$ cat src/rtl/fifo_pkg.sv
// fifo_pkg: shared status type and modulo increment helper for fifo_replay
package fifo_pkg;
  typedef struct packed {
    logic empty;
    logic almost_empty;
    logic full;
    logic almost_full;
  } fifo_status_t;
  function automatic logic [31:0] mod_inc(input logic [31:0] value, input logic [31:0] modulus);
    return (value == modulus - 32'd1) ? 32'd0 : value + 32'd1;
  endfunction
endpackage

$ cat src/rtl/fifo_mod_ptr.sv
// fifo_mod_ptr: modulo-DEPTH pointer with increment and load
module fifo_mod_ptr
  import fifo_pkg::*;
#(
  parameter int DEPTH = 24,
  parameter int PW = $clog2(DEPTH)
) (
  input  logic          clk,
  input  logic          reset,
  input  logic          inc,
  input  logic          load,
  input  logic [PW-1:0] load_value,
  output logic [PW-1:0] value
);
  always_ff @(posedge clk)
    if (reset) value <= '0;
    else if (load) value <= load_value;
    else if (inc) value <= PW'(mod_inc(32'(value), 32'(DEPTH)));
endmodule

$ cat src/rtl/fifo_replay.sv
// fifo_replay: valid/ready FIFO whose popped entries are held for replay until released
module fifo_replay
  import fifo_pkg::*;
#(
  parameter int WIDTH = 32,
  parameter int DEPTH = 24,
  parameter int AUTO_RELEASE = 0,
  parameter int FILLBITS = $clog2(DEPTH + 1)
) (
  input  logic                clk,
  input  logic                reset,
  input  logic [WIDTH-1:0]    in_data,
  input  logic                in_valid,
  output logic                in_ready,
  output logic [WIDTH-1:0]    out_data,
  output logic                out_valid,
  input  logic                out_ready,
  input  logic                release_entries,
  input  logic                rewind,
  input  logic [FILLBITS-1:0] af_thresh,
  input  logic [FILLBITS-1:0] ae_thresh,
  output logic [FILLBITS-1:0] stored_level,
  output logic [FILLBITS-1:0] unread_level,
  output logic                full,
  output logic                almost_full,
  output logic                empty,
  output logic                almost_empty,
  output logic                overflow_err,
  output logic                underflow_err
);
  localparam int PW = $clog2(DEPTH);
  localparam logic [FILLBITS-1:0] FULL_LVL = FILLBITS'(DEPTH);
  logic [WIDTH-1:0] mem [DEPTH];
  logic [PW-1:0] wr, rd, base, rd_popped;
  logic [FILLBITS-1:0] stored, unread, unread_after, stored_next;
  logic push, pop, rel, rew;
  fifo_status_t st;
  assign in_ready = !reset && stored != FULL_LVL;
  assign out_valid = unread != '0;
  assign push = in_valid && in_ready;
  assign pop = out_valid && out_ready && !reset;
  assign rel = AUTO_RELEASE != 0 || release_entries;
  assign rew = AUTO_RELEASE == 0 && rewind;
  assign rd_popped = pop ? PW'(mod_inc(32'(rd), 32'(DEPTH))) : rd;
  assign unread_after = unread + FILLBITS'(push) - FILLBITS'(pop);
  // releasing frees everything already popped, so only unread entries stay stored
  assign stored_next = rel ? unread_after : stored + FILLBITS'(push);
  fifo_mod_ptr #(.DEPTH(DEPTH)) u_wr (
    .clk(clk), .reset(reset), .inc(push), .load(1'b0), .load_value('0), .value(wr)
  );
  fifo_mod_ptr #(.DEPTH(DEPTH)) u_rd (
    .clk(clk), .reset(reset), .inc(pop), .load(rew),
    .load_value(rel ? rd_popped : base), .value(rd)
  );
  fifo_mod_ptr #(.DEPTH(DEPTH)) u_base (
    .clk(clk), .reset(reset), .inc(1'b0), .load(rel), .load_value(rd_popped), .value(base)
  );
  always_ff @(posedge clk)
    if (push) mem[wr] <= in_data;
  always_ff @(posedge clk)
    if (reset) begin
      stored <= '0;
      unread <= '0;
      overflow_err <= 1'b0;
      underflow_err <= 1'b0;
    end else begin
      stored <= stored_next;
      unread <= rew ? stored_next : unread_after;
      overflow_err <= overflow_err | (in_valid && !in_ready);
      underflow_err <= underflow_err | (out_ready && !out_valid);
    end
  assign st = '{empty: unread == '0, almost_empty: unread <= ae_thresh,
                full: stored == FULL_LVL, almost_full: stored >= af_thresh};
  assign {empty, almost_empty, full, almost_full} = st;
  assign out_data = mem[rd];
  assign stored_level = stored;
  assign unread_level = unread;
endmodule

$ cat config.mk
export PLATFORM = asap7
export DESIGN_NAME = fifo_replay
export DESIGN_NICKNAME = d
export VERILOG_FILES = /design/src/rtl/fifo_pkg.sv /design/src/rtl/fifo_mod_ptr.sv /design/src/rtl/fifo_replay.sv
export SDC_FILE = /design/constraint.sdc
export NUM_CORES = 1
export LEC_CHECK = 0
export BUFFER_PORTS_ARGS = -buffer_cell BUFx2_ASAP7_75t_R
export CAP_MARGIN = 20
export CORE_AREA = 1.5 1.5 22.3 43.1
export CORNER = BC
export CTS_CLUSTER_DIAMETER = 15
export DETAILED_ROUTE_END_ITERATION = 7
export DIE_AREA = 0 0 23.8 44.6
export MAX_ROUTING_LAYER = M5
export PLACE_DENSITY = 0.84
export SLEW_MARGIN = 20
export SYNTH_ARGS = -nofsm -noshare
export SYNTH_HDL_FRONTEND = slang
export SYNTH_SLANG_ARGS = --single-unit
$ cat constraint.sdc
# times in ps, capacitances in fF
create_clock -name clk -period 890 [get_ports clk]
set_clock_uncertainty 10 [all_clocks]
set_input_delay 44.5 -clock clk [delete_from_list [all_inputs] [get_ports clk]]
set_output_delay 44.5 -clock clk [all_outputs]
set_load 3 [all_outputs]
==> out/results.ini, run 1 <==
[placement]
portBuffers = 97
dp_hpwl_um = 6590
dpl-instance-area_um2 = 538
place_congestion = 0.614

[worst_setup_path]
critPathLaunchType = flop
timing.rr.start = u_wr.value[4]$_SDFFE_PP0P_
rr_worst_depth = 5
end_kind = primary output
critical_path_class = flop to primary output
crit_required_ps = 836
arrival_ps = 518
startpoint = u_rd.value[1]$_SDFF_PP0_
crit_fanout = 150

[timing]
slew_headroom = -0.0819
timing.final.crit_share = 0.644
fin_tns_setup_ps = 0
hold_ws_ps = 7.82
setup_viol = 0
slew_violations = 42
clock.fmax_mhz = 1750
rsz0062_at_grt = no
hold_viol = 0
post-route-min-period_ps = 573
worst_pin_slew_ps = 346

[synth]
syn-num-nets = 4413
synth-seq-area-share = 0.419
synth_fa_ha_area_frac = 0.00203
ys_types = 36
synth_warnings = 1
synth_area_um2 = 553
syn_inst = 4364
synth_area_per_cell_um2 = 0.127
synth_comb_area_leader = compound AO/OA/AOI/OAI gates
synthXorXnorAreaFrac = 0.00319
synth_compound_area_frac = 0.249
synth-simple-area-share = 0.230
ys_seq_elements = 795

[power]
power_density_nw_per_um2 = 5780
p_switching_uw = 875
power_mw = 3.22
p_int_mw = 2.35
p_sw_frac = 0.272
clkPwrFrac = 0.289
vdd_drop_max_uv = 3860
leakage_nw = 378
p_seq_frac = 0.490
comb_power_share = 0.221

[worst_hold_path]
hold_path.class = input pin to flop
worstHoldStart = in_data[30]
min_path_cells = 3

[global_routing]
grt_max_degree = 151
grt_pass1_wl_um = 17500
grt_util_all_layers = 0.166
overflow = 0
grt_pass1_vias = 32722

[drt]
routed_via_density = 8.09
drt_wl_total_um = 11600
wire_per_inst_um = 2.56
ant_nets = 0
first_pass_iters = 5
drt_iter0_drc = 867
drcViolationCount = 0
num_vias = 36519

[die]
chipHeight_um = 44.6
start_util = 0.645
ios = 98
row_count = 153
fp.dieW_um = 23.8
design.die.area_um2 = 1060
core_area_um2 = 857

[cts]
numClockSinks = 795
clockBufferDepth = 3
cts-root-buf = BUFx8
clk_transition_reported_paths_ps = 20
post_cts_resized = 0
cts_tree = done
numCtsBuffers = 36
htreeDepth = 2
clk_latency_ps = 75

[status]
status = finished, violations left
violations = max-slew violations

[finish]
layout_commonest_cell = NAND2x1
final_util = 0.650
layout-drive-gt1-share = 0.347
final_cell_mix = 1056 x NAND2x1, 792 x DFFHQNx1, 681 x OA21x2
diodes = 0
design_area_um2 = 557
area_growth_pct = 0.799
finalNetCount = 4232

[job]
drv_cap = 0

==> worst paths after layout <==
| kind | endpoint | slack, ps |
|---|---|---|
| setup reg to reg | mem[15][4]$_DFFE_PP_ | 490 |
| hold reg to reg | mem[14][21]$_DFFE_PP_ | 34 |
| hold / removal | mem[2][30]$_DFFE_PP_ | 8 |
| setup / recovery | out_data[17] | 317 |
==> power by group through the flow <==
stage | registers (mW) | logic, mW | clock network [mW]
floorplan | 1.61 | 0.629 | 0
global placement | 1.63 | 0.691 | 0
detailed placement | 1.63 | 0.696 | 0
CTS | 1.58 | 0.703 | 0.929
global route | 1.58 | 0.738 | 0.963
finish | 1.58 | 0.712 | 0.930
==> cell usage after synthesis <==
master | number | area share
NAND2x1 | 1056 | 0.17
DFFHQNx1 | 795 | 0.42
OA21x2 | 681 | 0.13
INVx1 | 405 | 0.032
OA211x2 | 377 | 0.080
BUFx2 | 267 | 0.035
AO21x1 | 181 | 0.029
OR3x1 | 162 | 0.026
NOR2x1 | 84 | 0.013
BUFx3 | 63 | 0.010
AND2x2 | 44 | 0.0070
BUFx4f | 35 | 0.0074
AND3x1 | 32 | 0.0051
OR2x2 | 27 | 0.0043
BUFx6f | 26 | 0.0069
AO33x2 | 19 | 0.0050
OAI21x1 | 17 | 0.0036
OR5x1 | 16 | 0.0034
OR4x1 | 12 | 0.0022
XNOR2x2 | 11 | 0.0032
BUFx12f | 10 | 0.0047
OA33x2 | 9 | 0.0024
AOI21x1 | 7 | 0.0015
MAJx2 | 7 | 0.0017
AND5x1 | 4 | 0.00084
INVx2 | 3 | 0.00032
AO211x2 | 2 | 0.00084
AO31x2 | 2 | 0.00084
INVx3 | 2 | 0.00026
OR4x2 | 2 | 0.00042
AND4x1 | 1 | 0.00018
AO22x1 | 1 | 0.00024
AOI211x1 | 1 | 0.00032
FAx1 | 1 | 0.00037
NAND3x1 | 1 | 0.00029
OR5x2 | 1 | 0.00024
==> area by class of cell <==
type	count	area, um^2
fill	4321	299
multi-input combinational	2758	268
sequential	795	232
inverter	410	18.1
clock buffer	58	14.9
timing repair buffer	182	14.9
tap	306	8.92
clock inverter	4	0.379
==> metrics by stage <==
stage | setup slack (ps) | cells
floorplan | 550 | 4364
global placement | 456 | 4404
detailed placement | 456 | 4404
CTS | 367 | 4509
global route | 328 | 4513
finish | 317 | 4513
==> kinds of logic after synthesis <==
family	count (synthesis)
AOI/OAI and AO/OA	1297
xor gates and xnor gates	11
adders and majority gates	8
buffers and inverters	811
DFF	795
and+or+nand+nor	1442
==> registers in the layout (all words and copies together) (netlist names) <==
| name | flops |
|---|---|
| mem | 768 |
| overflow_err | 1 |
| stored_level | 5 |
| u_base.value | 5 |
| u_rd.value | 5 |
| u_wr.value | 5 |
| underflow_err | 1 |
| unread_level | 5 |
==> per-layer routing <==
layer  track usage  vias up  routed length (um)
M3           0.290     2222                6190
M5          0.0193        0                 217
M1               -    13998                   -
M6               -        0                   0
M4          0.0180      167                1230
M2           0.286    20132                3930
M7               -        -                   0
==> timing repair <==
item | 4_1_cts | 5_1_grt
setup buffers | 0 | 0
endpoints found under the setup margin | 0 | 0
endpoints found under the hold margin | 646 | 0
hold buffers | 43 | 0
==> critical path, stage by stage, from the launching register on <==
cell and delay [ps]:
DFFHQNx3 83, INVx3 30, BUFx6f 37, OA211x2 95, OR3x1 22, AO33x2 32, OR2x2 18, BUFx2 16
No activity file was read; power rests on OpenSTA's default activity.
==> run 2: changes to the inputs <==
--- a/config.mk
+++ b/config.mk
@@ -5,15 +5,16 @@
 export SDC_FILE = /design/constraint.sdc
 export NUM_CORES = 1
 export LEC_CHECK = 0
+export ABC_AREA = 1
 export BUFFER_PORTS_ARGS = -buffer_cell BUFx2_ASAP7_75t_R
 export CAP_MARGIN = 20
-export CORE_AREA = 1.5 1.5 22.3 43.1
+export CORE_AREA = 1.5 1.5 22.2 42.9
 export CORNER = BC
 export CTS_CLUSTER_DIAMETER = 15
 export DETAILED_ROUTE_END_ITERATION = 7
-export DIE_AREA = 0 0 23.8 44.6
+export DIE_AREA = 0 0 23.7 44.4
 export MAX_ROUTING_LAYER = M5
-export PLACE_DENSITY = 0.84
+export PLACE_DENSITY = 0.82
 export SLEW_MARGIN = 20
 export SYNTH_ARGS = -nofsm -noshare
 export SYNTH_HDL_FRONTEND = slang
==> constraint.sdc (replaced) <==
# times in ps, capacitances in fF
create_clock -name clk -period 560 [get_ports clk]
set_clock_uncertainty 10 [all_clocks]
set_input_delay 28 -clock clk [delete_from_list [all_inputs] [get_ports clk]]
set_output_delay 28 -clock clk [all_outputs]
set_load 3 [all_outputs]
==> out/results.ini, run 2 <==
[synth]
syn_inst = 4145  ; -5.0%
synth_top_cell_by_area = DFFHQNx1
synth-seq-area-share = 0.436  ; +0.0165
ys_seq_elements = 795  ; unchanged
yosysTopAreaCellShare = 0.436  ; +0.0165
synth_area_per_cell_um2 = 0.128  ; +1.3%
synth_area_um2 = 532  ; -3.8%
synthTopCellsByCount = 795 x DFFHQNx1, 713 x AO21x1, 555 x OA21x2
async_flop_share = 0  ; unchanged
syn-num-nets = 4194  ; -5.0%
synth_most_common_cell = DFFHQNx1
synthFlopType = DFFHQNx1
synth_warnings = 1  ; unchanged
ys_types = 37  ; +2.8%
synth.area.top_cells = DFFHQNx1 44%, AO21x1 12%, OA21x2 11%, NAND2x1 7.2%, NOR2x1 6.9%

[placement]
dp_hpwl_um = 7220  ; +9.5%
place_congestion = 0.631  ; +2.7%
portBuffers = 97  ; unchanged
dpl.cell_count = 4245  ; -3.6%

[power]
power_density_nw_per_um2 = 8370  ; +45%
power_mw = 4.61  ; +43%
comb_power_share = 0.164  ; -0.057
p_seq_frac = 0.505  ; +0.015
vdd_drop_max_uv = 4440  ; +15%
leakage_nw = 356  ; -5.8%
p_sw_frac = 0.264  ; -0.00753
p_int_mw = 3.39  ; +45%
p_switching_mw = 1.22  ; +39%
clkPwrFrac = 0.331  ; +0.042

[cts]
numClockSinks = 795  ; unchanged
cts-root-buf = BUFx8
clockBufferDepth = 3  ; unchanged
clk_latency_ps = 76  ; about the same
hold_buffers = 146  ; +240%
numCtsBuffers = 36  ; unchanged
post_cts_resized = 0  ; unchanged
clk_transition_reported_paths_ps = 16  ; -4 ps
post-cts-setup-buffers = 0  ; unchanged
cts_tree = done
htreeDepth = 2  ; unchanged

[global_routing]
grt_pass1_vias = 33109  ; +1.2%
grt_util_all_layers = 0.184  ; +0.0181
grt_pass1_wl_um = 18700  ; +7.1%
overflow = 0  ; unchanged
grt_max_degree = 138  ; -8.6%

[timing]
worst_pin_slew_ps = 252  ; -94.0 ps
slew_violations = 0  ; -100%
rsz0062_at_grt = no
hold_ws_ps = 4.20  ; -3.62 ps
setup_viol = 0  ; unchanged
timing.final.crit_share = 0.859
fin_tns_setup_ps = 0  ; unchanged
post-route-min-period_ps = 481
hold_viol = 0  ; unchanged
clock.fmax_mhz = 2080
slew_headroom = 0.212  ; +0.294

[drt]
drt_iter0_drc = 899  ; +3.7%
wire_per_inst_um = 2.85  ; +11%
routed_via_density = 8.25  ; +2.0%
drcViolationCount = 0  ; unchanged
drt_wl_total_um = 12700  ; +9.7%
ant_nets = 0  ; unchanged
num_vias = 36730  ; +0.58%
first_pass_iters = 4  ; -1

[finish]
largest_reg_flops = 768  ; unchanged
layout-drive-gt1-share = 0.245  ; -0.102
largest_register = mem
finalNetCount = 4174  ; -1.4%
diodes = 0  ; unchanged
layout_commonest_cell = DFFHQNx1
final_cells = 4452  ; -1.4%
area_growth_pct = 3.49
final_cell_mix = 792 x DFFHQNx1, 713 x AO21x1, 555 x OA21x2

[worst_setup_path]
crit_required_ps = 522  ; -314 ps
cpMaxStageDelayCell = DFFHQNx2
critPathLaunchType = flop
critical-path-max-stage-delay_ps = 99  ; +4 ps
arrival_ps = 443  ; -75 ps
path_cells = INVx3 -> BUFx6f -> AO21x1 -> AO21x1 -> OA211x2 -> NOR2x1 -> AOI211x1 -> AOI211x1 -> BUFx2
critical_path_class = flop to primary output
crit_fanout = 44  ; -71%
end_kind = primary output

[die]
design.die.area_um2 = 1050  ; -0.87%
row_count = 152  ; -0.65%
fp.dieW_um = 23.7  ; -0.42%
ios = 98  ; unchanged
core_area_um2 = 849  ; -0.91%
chipHeight_um = 44.4  ; -0.45%
start_util = 0.627  ; -0.0187

[job]
drv_cap = 0  ; unchanged

[worst_hold_path]
hold_path.class = input pin to flop

[status]
status = finished clean

run 2: cell count changes after synthesis, sizes merged, moves of 50 or more:
cell   change
OA211    -359
OR3      -158
BUF       -50
AO21     +532
NAND2    -595
OA21     -126
AO221    +149
INV       +55
AOI21     +57
NOR2     +337
run 2: layout make-up:
type | instances | area [um^2]
multi-input combinational | 2534 | 250
clock inverter | 9 | 1.40
inverter | 465 | 20.6
tap | 304 | 8.86
sequential | 795 | 232
timing repair buffer | 293 | 23.4
clock buffer | 52 | 14.7
fill | 4403 | 298
run 2: final timing paths:
check / to / start / slack (ps) / cells after the start
worst max register to register: mem[9][18]$_DFFE_PP_ / stored_level[1]$_SDFF_PP0_ / 162 / 9
worst max-delay path: out_data[19] / u_rd.value[1]$_SDFF_PP0_ / 79 / 9
worst min register to register: underflow_err$_SDFF_PP0_ / underflow_err$_SDFF_PP0_ / 34 / 2
worst min-delay path: mem[21][19]$_DFFE_PP_ / in_data[19] / 4 / 4
run 2: power groups by stage:
| stage | clock network, mW | logic, mW | registers, mW |
|---|---|---|---|
| after floorplan | 0 | 0.623 | 2.39 |
| after global placement | 0 | 0.719 | 2.41 |
| after detailed placement | 0 | 0.722 | 2.41 |
| after CTS | 1.52 | 0.751 | 2.33 |
| after global routing | 1.57 | 0.782 | 2.33 |
| final | 1.53 | 0.756 | 2.33 |
run 2: critical path, delay by kind of cell (launching register included):
kind | cells | cell delay (ps)
AO/OA/AOI/OAI | 5 | 106
buffers and inverters | 3 | 125
AND/OR/NAND/NOR | 1 | 8
flip-flops | 1 | 99
run 2: layer usage:
metal	routed length, um	global-route usage	vias to the layer above	share of wire
M3	6740	0.321	2546	0.53
M6	0	-	0	0
M1	-	-	13647	-
M7	0	-	-	0
M2	4080	0.308	20307	0.32
M5	336	0.0261	0	0.026
M4	1550	0.0248	230	0.12
run 2: logic make-up (layout without fill, tap and decap cells):
group           after synthesis  after routing  share of synthesized area
compound gates             1579           1579                      0.306
simple gates                946            946                      0.160
buf+inv                     816            819                     0.0951
flops                       795            795                      0.436
xor+xnor                      7              7                    0.00211
fa+ha+maj                     2              2                   0.000631
run 2: per-stage QoR:
step                utilization  instance area, um^2  worst slack [ps]
floorplan                     -                  532               275
global placement          0.617                  524               168
detailed placement        0.617                  524               171
CTS                       0.648                  550              90.3
global route              0.648                  550              70.6
finish                    0.648                  550              79.1
